[config.mk]
export PLATFORM = ihp-sg13g2
export DESIGN_NAME = regfile_wb_arbiter_flat
export DESIGN_NICKNAME = d
export VERILOG_FILES = /design/src/rtl/regfile_wb_arbiter_if.sv /design/src/rtl/regfile_wb_arbiter.sv /design/src/flat_wrapper.sv
export SDC_FILE = /design/constraint.sdc
export NUM_CORES = 1
export LEC_CHECK = 0
export BUFFER_PORTS_ARGS = -buffer_cell sg13g2_buf_2
export CAP_MARGIN = 30
export CORE_ASPECT_RATIO = 0.8
export CORE_MARGIN = 22
export CORE_UTILIZATION = 51
export DETAILED_ROUTE_END_ITERATION = 8
export PLACE_DENSITY = 0.87
export REMOVE_ABC_BUFFERS = 1
export SLEW_MARGIN = 20
export SYNTH_ARGS = -nofsm -noshare
export SYNTH_HDL_FRONTEND = slang
export SYNTH_SLANG_ARGS = --single-unit
[constraint.sdc]
create_clock -name clk_i -period 2.45 [get_ports clk_i]
set_clock_uncertainty 0.05 [all_clocks]
set_input_delay 0.735 -clock clk_i [delete_from_list [all_inputs] [get_ports clk_i]]
set_output_delay 0.735 -clock clk_i [all_outputs]
set_load 0.01 [all_outputs]
[src/rtl/regfile_wb_arbiter_if.sv]
// Writeback bus between the two result sources, the arbiter and the register file write port.
interface regfile_wb_arbiter_if;
  logic        a_valid_i;
  logic        a_ready_o;
  logic [4:0]  a_rd_addr_i;
  logic [31:0] a_rd_data_i;
  logic        b_valid_i;
  logic        b_ready_o;
  logic [4:0]  b_rd_addr_i;
  logic [31:0] b_rd_data_i;
  logic        rd_we_o;
  logic [4:0]  rd_addr_o;
  logic [31:0] rd_data_o;
  logic        wb_src_o;

  // Arbiter side.
  modport slave (
    input  a_valid_i, a_rd_addr_i, a_rd_data_i,
    input  b_valid_i, b_rd_addr_i, b_rd_data_i,
    output a_ready_o, b_ready_o,
    output rd_we_o, rd_addr_o, rd_data_o, wb_src_o
  );

  // Requester / register file side.
  modport master (
    output a_valid_i, a_rd_addr_i, a_rd_data_i,
    output b_valid_i, b_rd_addr_i, b_rd_data_i,
    input  a_ready_o, b_ready_o,
    input  rd_we_o, rd_addr_o, rd_data_o, wb_src_o
  );
endinterface

[src/rtl/regfile_wb_arbiter.sv]
// Register file write-port arbiter: port A (ALU/LSU) has fixed priority, port B (MUL/DIV)
// is forced through after STARVE_LIMIT consecutive blocked cycles. Write port is registered.
module regfile_wb_arbiter #(
  parameter int unsigned STARVE_LIMIT = 4
) (
  input logic                 clk_i,
  input logic                 rst_n_i,
  regfile_wb_arbiter_if.slave bus
);

  localparam int unsigned CNT_W = $clog2(STARVE_LIMIT + 1);

  logic [CNT_W-1:0] wait_cnt;
  logic             starve;
  logic             a_ready;
  logic             b_ready;
  logic             a_xfer;
  logic             b_xfer;
  logic             rd_we;
  logic [4:0]       rd_addr;
  logic [31:0]      rd_data;
  logic             wb_src;

  // Grant decision from the current valids and starvation state; at most one transfer per cycle.
  always_comb begin
    starve  = (wait_cnt >= CNT_W'(STARVE_LIMIT));
    a_ready = !(bus.b_valid_i && starve);
    b_ready = bus.b_valid_i && (!bus.a_valid_i || starve);
    a_xfer  = bus.a_valid_i && a_ready;
    b_xfer  = b_ready;
  end

  // Registered write port; a write to x0 is accepted but never enabled.
  always_ff @(posedge clk_i) begin
    if (!rst_n_i) begin
      rd_we   <= 1'b0;
      rd_addr <= '0;
      rd_data <= '0;
      wb_src  <= 1'b0;
    end else if (b_xfer) begin
      rd_we   <= (bus.b_rd_addr_i != 5'd0);
      rd_addr <= bus.b_rd_addr_i;
      rd_data <= bus.b_rd_data_i;
      wb_src  <= 1'b1;
    end else if (a_xfer) begin
      rd_we   <= (bus.a_rd_addr_i != 5'd0);
      rd_addr <= bus.a_rd_addr_i;
      rd_data <= bus.a_rd_data_i;
      wb_src  <= 1'b0;
    end else begin
      rd_we   <= 1'b0;
    end
  end

  // Counts consecutive cycles B is refused; saturates, clears when B transfers or withdraws.
  always_ff @(posedge clk_i) begin
    if (!rst_n_i) begin
      wait_cnt <= '0;
    end else if (!bus.b_valid_i || b_xfer) begin
      wait_cnt <= '0;
    end else if (wait_cnt != '1) begin
      wait_cnt <= wait_cnt + CNT_W'(1);
    end
  end

  assign bus.a_ready_o = a_ready;
  assign bus.b_ready_o = b_ready;
  assign bus.rd_we_o   = rd_we;
  assign bus.rd_addr_o = rd_addr;
  assign bus.rd_data_o = rd_data;
  assign bus.wb_src_o  = wb_src;

endmodule

[src/flat_wrapper.sv]
// flat-port wrapper written by rule: the top's interface ports become plain ports
module regfile_wb_arbiter_flat 
#(
  parameter int unsigned STARVE_LIMIT = 4
)
  (clk_i, rst_n_i, bus_a_valid_i, bus_a_rd_addr_i, bus_a_rd_data_i, bus_b_valid_i, bus_b_rd_addr_i, bus_b_rd_data_i, bus_a_ready_o, bus_b_ready_o, bus_rd_we_o, bus_rd_addr_o, bus_rd_data_o, bus_wb_src_o);
  regfile_wb_arbiter_if bus_i ();
  input logic clk_i;
  input logic rst_n_i;
  input wire logic [$bits(bus_i.a_valid_i)-1:0] bus_a_valid_i;
  input wire logic [$bits(bus_i.a_rd_addr_i)-1:0] bus_a_rd_addr_i;
  input wire logic [$bits(bus_i.a_rd_data_i)-1:0] bus_a_rd_data_i;
  input wire logic [$bits(bus_i.b_valid_i)-1:0] bus_b_valid_i;
  input wire logic [$bits(bus_i.b_rd_addr_i)-1:0] bus_b_rd_addr_i;
  input wire logic [$bits(bus_i.b_rd_data_i)-1:0] bus_b_rd_data_i;
  output wire logic [$bits(bus_i.a_ready_o)-1:0] bus_a_ready_o;
  output wire logic [$bits(bus_i.b_ready_o)-1:0] bus_b_ready_o;
  output wire logic [$bits(bus_i.rd_we_o)-1:0] bus_rd_we_o;
  output wire logic [$bits(bus_i.rd_addr_o)-1:0] bus_rd_addr_o;
  output wire logic [$bits(bus_i.rd_data_o)-1:0] bus_rd_data_o;
  output wire logic [$bits(bus_i.wb_src_o)-1:0] bus_wb_src_o;
  assign bus_i.a_valid_i = bus_a_valid_i;
  assign bus_i.a_rd_addr_i = bus_a_rd_addr_i;
  assign bus_i.a_rd_data_i = bus_a_rd_data_i;
  assign bus_i.b_valid_i = bus_b_valid_i;
  assign bus_i.b_rd_addr_i = bus_b_rd_addr_i;
  assign bus_i.b_rd_data_i = bus_b_rd_data_i;
  assign bus_a_ready_o = bus_i.a_ready_o;
  assign bus_b_ready_o = bus_i.b_ready_o;
  assign bus_rd_we_o = bus_i.rd_we_o;
  assign bus_rd_addr_o = bus_i.rd_addr_o;
  assign bus_rd_data_o = bus_i.rd_data_o;
  assign bus_wb_src_o = bus_i.wb_src_o;
  regfile_wb_arbiter #(.STARVE_LIMIT(STARVE_LIMIT)) u_core (.clk_i(clk_i), .rst_n_i(rst_n_i), .bus(bus_i));
endmodule
==> results of run 1 <==
-- cell type report --
type / instances / share of cell area, %
Multi-Input combinational cell: 168 / 29.6
Sequential cell: 42 / 37.9
Timing Repair Buffer: 147 / 23.6
Clock buffer: 9 / 2.41
Inverter: 2 / 0.234
Clock inverter: 6 / 0.601
Tie cell: 42 / 5.61
-- cells in the final DEF, fill, tap and decap left out --
cell type,Yosys,routed
o21ai_1,38,38
nor3_1,54,54
inv_1,1,7
nor4_1,1,1
xnor2_1,1,1
buf_2,8,119
dfrbpq_1,42,42
nand2b_1,2,2
or4_1,1,1
buf_4,5,9
nand2b_2,1,1
buf_1,4,28
nor2_1,41,41
a21oi_1,2,2
nand2_2,1,1
nand2_1,3,3
nand3_1,1,1
nor3_2,20,20
or2_1,2,2
tiehi,1,42
inv_2,1,1
-- worst register-to-register path: stages, from the launching register on --
cell	delay (ns)
dfrbpq_1	0.18
nand2b_2	0.11
nand2_2	0.05
buf_1	0.18
buf_1	0.19
buf_1	0.17
nor2_1	0.06
nor3_1	0.11
-- power breakdown --
part           total (mW)  internal, mW  switching (mW)
Clock               0.297         0.142           0.155
Sequential          0.999         0.981          0.0174
Combinational       0.200        0.0921           0.108
Total                1.50          1.22           0.281
-- flip-flops by register name (all words and copies together) (netlist names) --
register	cells
u_core.bus.wb_src_o	1
u_core.bus.rd_we_o	1
u_core.bus.rd_data_o	32
u_core.bus.rd_addr_o	5
u_core.wait_cnt	3
-- cell usage after synthesis --
library cell  count
nor3_1           54
dfrbpq_1         42
nor2_1           41
o21ai_1          38
nor3_2           20
buf_2             8
buf_4             5
buf_1             4
nand2_1           3
a21oi_1           2
buf_8             2
nand2b_1          2
or2_1             2
buf_16            1
inv_1             1
inv_2             1
nand2_2           1
nand2b_2          1
nand3_1           1
nor4_1            1
or4_1             1
tiehi             1
xnor2_1           1
-- through the flow --
step / hold slack (ns) / util (%) / power (mW)
after floorplan: 0.206 / - / 1.09
after global placement: 0.218 / 71.2 / 1.20
after detailed placement: 0.224 / 71.2 / 1.21
after CTS: 0.236 / 73.4 / 1.50
after global routing: 0.276 / 73.4 / 1.55
final: 0.233 / 73.4 / 1.50
-- worst max-delay path by stage --
stage                       start            end
floorplan           bus_a_valid_i  bus_b_ready_o
global placement    bus_a_valid_i  bus_b_ready_o
detailed placement  bus_a_valid_i  bus_b_ready_o
CTS                 bus_a_valid_i  bus_b_ready_o
global route        bus_a_valid_i  bus_b_ready_o
finish              bus_a_valid_i  bus_b_ready_o
-- per-layer routing --
metal / vias to the layer above / wire, um / global-route usage (%) / part of all wire (%)
Metal5: - / 0 / 0 / 0
Metal4: 0 / 130 / 0.104 / 1.2
Metal3: 29 / 4850 / 13.2 / 46
Metal2: 941 / 5530 / 20.0 / 53
Metal1: 1164 / - / - / -
-- kinds of logic (layout without fill, tap and decap cells) --
kind of cell | after synthesis | in the layout | share of synthesized area, %
simple gates | 127 | 127 | 31.2
flops | 42 | 42 | 52.0
compound gates | 40 | 40 | 9.18
buf+inv | 22 | 164 | 7.07
other cells | 1 | 42 | 0.184
xor+xnor | 1 | 1 | 0.367
==> impl_results.md, run 1 <==
* Status: finished clean
* Ys Warns at 1
* Final Hold Vio Count at 0
* CTS Buf Count at 9
* Cell mode on critical path: buf_2
* HPWL after detailed placement at 8870 um
* Synthesized instance count at 233
* H-tree Lvls at 3
* Layout cell share with drive strength beyond 1 at 36.3%
* DR iter-0 viols at 106
* Worst hold path endpoint: u_core.wait_cnt[0]
* Full die area at 17500 um^2
* R2r setup slk at 1.21 ns
* Clock root cell: buf_4
* WHS Path Cells at 1
* Antenna Cells at 0
* Tap Cells at 0
* GRT Total Usage at 8.16%
* Final std cells w/o fill at 416
* Max cap viols at 0
* Critical path required time at 1.66 ns
* Placed inst area at 5270 um^2
* Die W at 142 um
* Fmax at 524 MHz
* CTS tree: built
* Critical path peak fanout at 8
* Syn avg cell area at 17.0 um^2
* DRT Pass-1 Iters at 4
* RSZ-0062 raised after global routing: false
* FF-to-FF End: u_core.bus.rd_data_o[4]
* Total I/O pin count at 119
* Reg area at 2060 um^2
* Setup WS post-layout at 0.541 ns
* Gates resized, CTS repair at 0
* Worst Tran Pin Value at 0.290 ns
* Total wire length at 10500 um
* Critical path class: primary input to primary output
* Global route overflow at 0
* Number of global-route vias before repair at 2264
* Largest net degree at the start of global routing at 9
* Final nets at 490
* I/O Buffers at 118
* Buffer count from post-CTS setup fixing at 0
* WL/cell at 25.3 um
* Slowest cell on crit path: buf_2
* Fill cell count at 349
* Hold Path Origin: u_core.wait_cnt[0]
* Maximum VDD drop at 2.14 mV
* Cts hold-fix bufs at 0
* FF-to-FF path depth at 7
* Yosys cell types at 23
* Critical Path Source Type: primary input
* Class of the worst hold path: register to register
* Antenna-violating nets left at 0
* CP max stage delay at 0.12 ns
* Finished layout cell area at 5430 um^2
* LEAKAGE at 156 nW
* Post-Syn Area at 3950 um^2
* Setup_tns at 0 ns
* Worst r2r src: u_core.wait_cnt[2]
* Max-slew headroom at 88.4%
* Initial antenna violation count at 0
* Max clock buf depth at 2
* Critical Path, Cell by Cell: buf_2 -> nand2b_2 -> nand2_2 -> inv_2 -> buf_2
* CP Depth at 5
* Sequential element share of the synthesized area at 52.0%
* Worst-path clk slew at 0.04 ns
* FP Rows at 20
* Area of the multi-input gates at 1610 um^2
* Core area at 7400 um^2
* Vias per cell at 5.13
* Initial Util at 53.4%
* PwrDens at 276 nW/um^2
* Clock Sinks at 42
* Pre-CTS WS at 0.540 ns
* Post-Place Cells at 401
* Crit share post-route at 77.9%
* Cell taking the most area after synthesis: dfrbpq_1
* Via Count at 2134
* Final Max Tran Viols at 0
* Die height at 123 um
* Seq cells post-synth at 42
* Final setup violation count at 0
* Top cells by area, synth: dfrbpq_1 (52%), nor3_1 (12%), o21ai_1 (8.7%), nor3_2 (8.3%), nor2_1 (7.5%)
* Final GP Congestion at 0.565
* First-pass GRT wire length at 15400 um
* Worst Path Arrival at 1.12 ns
* Area grow syn2layout at 37.4%
* Crit. End Element: primary output
* Max-fanout violation count at 0
* Buf/Inv on CP at 3
* Tmin final at 1.91 ns
* Delay-heaviest family, CP: buffers and inverters
* Drt drc at 0
* Clk Latency, worst-skew pair at 0.23 ns
* Share of the synthesized area in the top cell type at 52.0%
Power figures use the tool's default switching activity.
==> run 2: changes to the inputs <==
Settings changed: CORE_UTILIZATION 51 to 48, PLACE_DENSITY 0.87 to 0.82.
Clock period 2.45 ns to 1.82 ns, I/O delays scaled along.
==> run 2 against run 1 <==
Compared with the run above: die area grew 4.1%; final area rose by 0.84%; clock power rose by 34%; final cell count rose by 0.24%; first-iteration DRC count fell by 30%; flip-flop and latch count unchanged; combinational power increased by 37%; sequential share of layout area is 0.31 points lower; global-route usage decreased by 0.67 points; critical endpoint unchanged; largest cell class unchanged.
==> impl_results.md, run 2 (same netlist as run 1, synthesis figures left out) <==
* Status: finished clean (unchanged)
* Die height at 125 um (was 123 um)
* Initial Util at 49.2% (was 53.4%)
* H-tree Lvls at 3 (unchanged)
* WL/cell at 24.4 um (was 25.3 um)
* Clock Sinks at 42 (unchanged)
* DR iter-0 viols at 74 (was 106)
* Worst r2r src: u_core.wait_cnt[2] (unchanged)
* DRT Metal2 WL at 4900 um (was 5530 um)
* Crit. End Element: primary output (unchanged)
* Critical path required time at 1.22 ns (was 1.66 ns)
* Cts hold-fix bufs at 0 (unchanged)
* Final GP Congestion at 0.597 (was 0.565)
* Final Hold Vio Count at 0 (unchanged)
* PwrDens at 368 nW/um^2 (was 276 nW/um^2)
* Drt drc at 0 (unchanged)
* Via Count at 2144 (was 2134)
* Global route overflow at 0 (unchanged)
* Net Sw Frac at 18.6% (was 18.8%)
* Core area at 8040 um^2 (was 7400 um^2)
* I/O Buffers at 118 (unchanged)
* Gate power share at 13.6% (was 13.4%)
* Tap Cells at 0 (unchanged)
* Max-slew headroom at 86.7% (was 88.4%)
* Initial antenna violation count at 0 (unchanged)
* Maximum VDD drop at 7.56 mV (was 2.14 mV)
* Layout cell share with drive strength beyond 1 at 37.9% (was 36.3%)
* Area grow syn2layout at 38.5% (was 37.4%)
* Vias per cell at 5.14 (was 5.13)
* Antenna-violating nets left at 0 (unchanged)
* Total power at 2.01 mW (was 1.50 mW)
* Largest net degree at the start of global routing at 9 (unchanged)
* LEAKAGE at 187 nW (was 156 nW)
* Critical Path Source Type: primary input (unchanged)
* Clock Power Share at 19.8% (was 19.9%)
* Max-fanout violation count at 0 (unchanged)
* Fmax at 624 MHz
* Hold Path Origin: u_core.wait_cnt[0] (unchanged)
* Metal3 WL at 5030 um (was 4850 um)
* GRT Total Usage at 7.49% (was 8.16%)
* Net Switching at 0.374 mW (was 0.281 mW)
* Buffer count from post-CTS setup fixing at 0 (unchanged)
* Clk Latency, worst-skew pair at 0.23 ns (about the same)
* Number of global-route vias before repair at 2247 (was 2264)
* Full die area at 18200 um^2 (was 17500 um^2)
* RSZ-0062 raised after global routing: false (unchanged)
* FP Rows at 21 (was 20)
* Tmin final at 1.60 ns
* CP startpoint: bus_a_valid_i (unchanged)
* Max reg flops at 32 (unchanged)
* Antenna Cells at 0 (unchanged)
* Critical path peak fanout at 8 (unchanged)
* Commonest non-fill, non-tap cells in the layout: buf_2 (123), nor3_1 (54), dfrbpq_1 (42), tiehi (42), nor2_1 (41) (was buf_2 (119), nor3_1 (54), dfrbpq_1 (42), tiehi (42), nor2_1 (41))
* Worst-path clk slew at 0.04 ns (about the same)
* Max clock buf depth at 2 (unchanged)
* Worst Path Arrival at 1.01 ns (was 1.12 ns)
* Metal4 Wirelength at 266 um (was 130 um)
* Clock root cell: buf_4 (unchanged)
* Sequential group share of total power at 66.7% (about the same)
* Pint at 1.64 mW (was 1.22 mW)
* CTS tree: built (unchanged)
* First-pass GRT wire length at 14800 um (was 15400 um)
* DRT Pass-1 Iters at 4 (unchanged)
* CTS Buf Count at 9 (unchanged)
* Setup_tns at 0 ns (unchanged)
* Final setup violation count at 0 (unchanged)
* Most common cell after layout, fill and taps aside: buf_2 (unchanged)
* Total I/O pin count at 119 (unchanged)
* HPWL after detailed placement at 8620 um (was 8870 um)
* Max cap viols at 0 (unchanged)
* Critical path class: primary input to primary output (unchanged)
* Final nets at 491 (was 490)
* Worst Tran Pin Value at 0.333 ns (was 0.290 ns)
* Total wire length at 10200 um (was 10500 um)
* Final Max Tran Viols at 0 (unchanged)
* Gates resized, CTS repair at 0 (unchanged)
* Die W at 145 um (was 142 um)
* Crit share post-route at 88.0%
* Class of the worst hold path: register to register (unchanged)
-- run 2: changes by cell type in the layout (fill, tap and decap cells not counted), sizes merged --
| cell | previous run | this run |
|---|---|---|
| buf | 156 | 157 |
-- run 2: worst paths after layout --
check        slack [ns]  cells after the start                       end
min reg2reg        0.23                      1        u_core.wait_cnt[0]
max reg2reg        0.58                      7  u_core.bus.rd_data_o[23]
min                0.23                      1        u_core.wait_cnt[0]
max                0.22                      5             bus_b_ready_o
-- run 2: routing by layer --
metal   global-route usage [%]  vias to the layer above  share of wire, %
Metal1                       -                     1161                 -
Metal2                    17.8                      940                48
Metal3                    12.8                       43                49
Metal4                       0                        0               2.6
Metal5                       0                        -                 0
-- run 2: critical path, stage by stage --
cell      delay (ns)
buf_2           0.08
nand2b_2        0.04
nand2_2         0.12
inv_2           0.10
buf_2           0.12
-- run 2: cell type report --
cell class	instances	area, um^2
tie cells	42	305
repair buffers	148	1330
flip-flops and latches	42	2060
inverters	2	12.7
clock buffers	9	131
multi-input cells	168	1610
clock inverters	6	32.7
fillers	435	2560
-- run 2: metrics by stage --
step	area [um^2]	std cells	hold WS, ns	worst slack (ns)	util (%)
after floorplan	3980	254	0.206	-0.0308	-
after global placement	5310	402	0.214	0.248	66.1
after detailed placement	5310	402	0.223	0.154	66.1
after CTS	5480	417	0.236	0.207	68.1
after global routing	5480	417	0.250	0.165	68.1
final	5480	417	0.234	0.218	68.1
-- run 2: power by group through the flow --
stage / Clock, mW / Sequential, mW / Combinational (mW)
2_1_floorplan: 0 / 1.37 / 0.0966
3_3_place_gp: 0 / 1.36 / 0.268
3_5_place_dp: 0 / 1.36 / 0.273
4_1_cts: 0.411 / 1.34 / 0.274
5_1_grt: 0.442 / 1.35 / 0.299
6_report: 0.398 / 1.34 / 0.273
==> run 3: changes to the inputs <==
Settings changed: CORE_UTILIZATION 48 to 40, PLACE_DENSITY 0.82 to 0.73.
Clock period 1.82 ns to 1.4 ns, I/O delays scaled along.
==> run 3 against run 2 <==
Compared with the run above: worst setup slack got worse by 0.058 ns; register-to-register slack got worse by 0.24 ns; utilization fell by 11 points; clock-buffer cell count did not move; non-clock buffer count rose by 4; critical path type unchanged.
==> impl_results.md, run 3 (same netlist as run 1, synthesis figures left out) <==
* Antenna Cells at 0 (unchanged)
* Finished layout cell area at 5530 um^2 (was 5480 um^2)
* Core area at 9640 um^2 (was 8040 um^2)
* FF-to-FF End: u_core.bus.rd_data_o[23] (unchanged)
* Initial Util at 41.0% (was 49.2%)
* RSZ-0062 raised after global routing: false (unchanged)
* Number of global-route vias before repair at 2400 (was 2247)
* Final Max Tran Viols at 0 (unchanged)
* Final Hold Vio Count at 0 (unchanged)
* Final GP Congestion at 0.570 (was 0.597)
* CTS tree: built (unchanged)
* Critical path required time at 0.93 ns (was 1.22 ns)
* Final setup violation count at 0 (unchanged)
* Clk Latency, worst-skew pair at 0.23 ns (about the same)
* Final hold slack at 0.231 ns (was 0.234 ns)
* Hold Path Origin: u_core.wait_cnt[0] (unchanged)
* Worst r2r src: u_core.wait_cnt[2] (unchanged)
* Cts hold-fix bufs at 0 (unchanged)
* DRT Pass-1 Iters at 4 (unchanged)
* Status: finished clean (unchanged)
* Final std cells w/o fill at 421 (was 417)
* Worst Tran Pin Value at 0.193 ns (was 0.333 ns)
* Pre-CTS WS at 0.0778 ns (was 0.154 ns)
* DR iter-0 viols at 73 (was 74)
* Die height at 133 um (was 125 um)
* Commonest non-fill, non-tap cells in the layout: buf_2 (130), nor3_1 (54), dfrbpq_1 (42), tiehi (42), nor2_1 (41) (was buf_2 (123), nor3_1 (54), dfrbpq_1 (42), tiehi (42), nor2_1 (41))
* Fill cell count at 566 (was 435)
* Vias per cell at 5.11 (was 5.14)
* Drt drc at 0 (unchanged)
* Buffer count from post-CTS setup fixing at 0 (unchanged)
* Antenna-violating nets left at 0 (unchanged)
* Setup_tns at 0 ns (unchanged)
* PwrDens at 477 nW/um^2 (was 368 nW/um^2)
* Full die area at 20600 um^2 (was 18200 um^2)
* LEAKAGE at 282 nW (was 187 nW)
* Crit. End Element: primary output (unchanged)
* Clock root cell: buf_4 (unchanged)
* H-tree Lvls at 3 (unchanged)
* R2r setup slk at 0.34 ns (was 0.58 ns)
* HPWL after detailed placement at 8820 um (was 8620 um)
* Die W at 155 um (was 145 um)
* Final nets at 495 (was 491)
* Crit share post-route at 88.6%
* Max cap viols at 0 (unchanged)
* Most common cell after layout, fill and taps aside: buf_2 (unchanged)
* Area of the multi-input gates at 1610 um^2 (unchanged)
* Total power at 2.64 mW (was 2.01 mW)
* Total wire length at 10700 um (was 10200 um)
* Total I/O pin count at 119 (unchanged)
* Finished Core Util at 57.4% (was 68.1%)
* Worst hold path endpoint: u_core.wait_cnt[0] (unchanged)
* Worst Path Arrival at 0.77 ns (was 1.01 ns)
* Critical path class: primary input to primary output (unchanged)
* Tap Cells at 0 (unchanged)
* FP Rows at 23 (was 21)
* Layout cell share with drive strength beyond 1 at 39.4% (was 37.9%)
* Critical path peak fanout at 5 (was 8)
* Max-slew headroom at 92.3% (was 86.7%)
* Fmax at 806 MHz
* CTS Buf Count at 9 (unchanged)
* Class of the worst hold path: register to register (unchanged)
* Critical Path Source Type: primary input (unchanged)
* Global route overflow at 0 (unchanged)
* WL/cell at 25.3 um (was 24.4 um)
* WHS Path Cells at 1 (unchanged)
* Tmin final at 1.24 ns
* FF-to-FF path depth at 7 (unchanged)
* First-pass GRT wire length at 15700 um (was 14800 um)
* GRT Total Usage at 7.04% (was 7.49%)
* Area grow syn2layout at 40.0% (was 38.5%)
* Maximum VDD drop at 5.72 mV (was 7.56 mV)
* Via Count at 2151 (was 2144)
* Setup WS post-layout at 0.160 ns (was 0.218 ns)
* Gates resized, CTS repair at 0 (unchanged)
* Max-fanout violation count at 0 (unchanged)
* Initial antenna violation count at 0 (unchanged)
* Largest net degree at the start of global routing at 9 (unchanged)
* Max reg flops at 32 (unchanged)
* Clock Sinks at 42 (unchanged)
* I/O Buffers at 118 (unchanged)
* Post-Place Cells at 406 (was 402)
* Reg area at 2060 um^2 (unchanged)
* Max clock buf depth at 2 (unchanged)
* Placed inst area at 5370 um^2 (was 5310 um^2)
* Worst-path clk slew at 0.04 ns (about the same)
run 3: cell types whose count changed in the layout (fill, tap and decap cells not counted), sizes merged:
cell | before | now
buf | 157 | 161
run 3: worst max path at each step:
stage                                  start                       end  slack (ns)  depth (start not counted)
after floorplan                bus_b_valid_i   u_core.bus.rd_addr_o[0]       -0.27                          3
after global placement         bus_b_valid_i   u_core.bus.rd_data_o[0]        0.12                          5
after detailed placement       bus_a_valid_i  u_core.bus.rd_data_o[23]        0.08                          8
after CTS                      bus_a_valid_i             bus_b_ready_o        0.16                          5
after global routing      u_core.wait_cnt[2]             bus_b_ready_o        0.14                          4
final                          bus_a_valid_i             bus_b_ready_o        0.16                          5
run 3: metal layers:
metal   vias up  GRT usage (%)  wire length [um]
Metal2      961           15.6              5080
Metal5        -              0                 0
Metal4        0          0.112               108
Metal1     1172              -                 -
Metal3       18           12.7              5480
run 3: cell type report:
| cell class | count | area share (%) |
|---|---|---|
| sequential | 42 | 37.2 |
| multi-input combinational | 168 | 29.1 |
| timing repair buffer | 152 | 25.0 |
| tie | 42 | 5.51 |
| clock buffer | 9 | 2.36 |
| clock inverter | 6 | 0.590 |
| inverter | 2 | 0.230 |
run 3: worst max-delay path, stage by stage:
cell      delay [ns]
buf_2           0.08
nand2b_2        0.04
nand2_2         0.08
inv_2           0.05
buf_2           0.10
run 3: report_power, final:
group / internal [mW] / total [mW] / switching, mW
combinational: 0.173 / 0.361 / 0.188
sequential: 1.72 / 1.75 / 0.0294
clock: 0.249 / 0.535 / 0.285
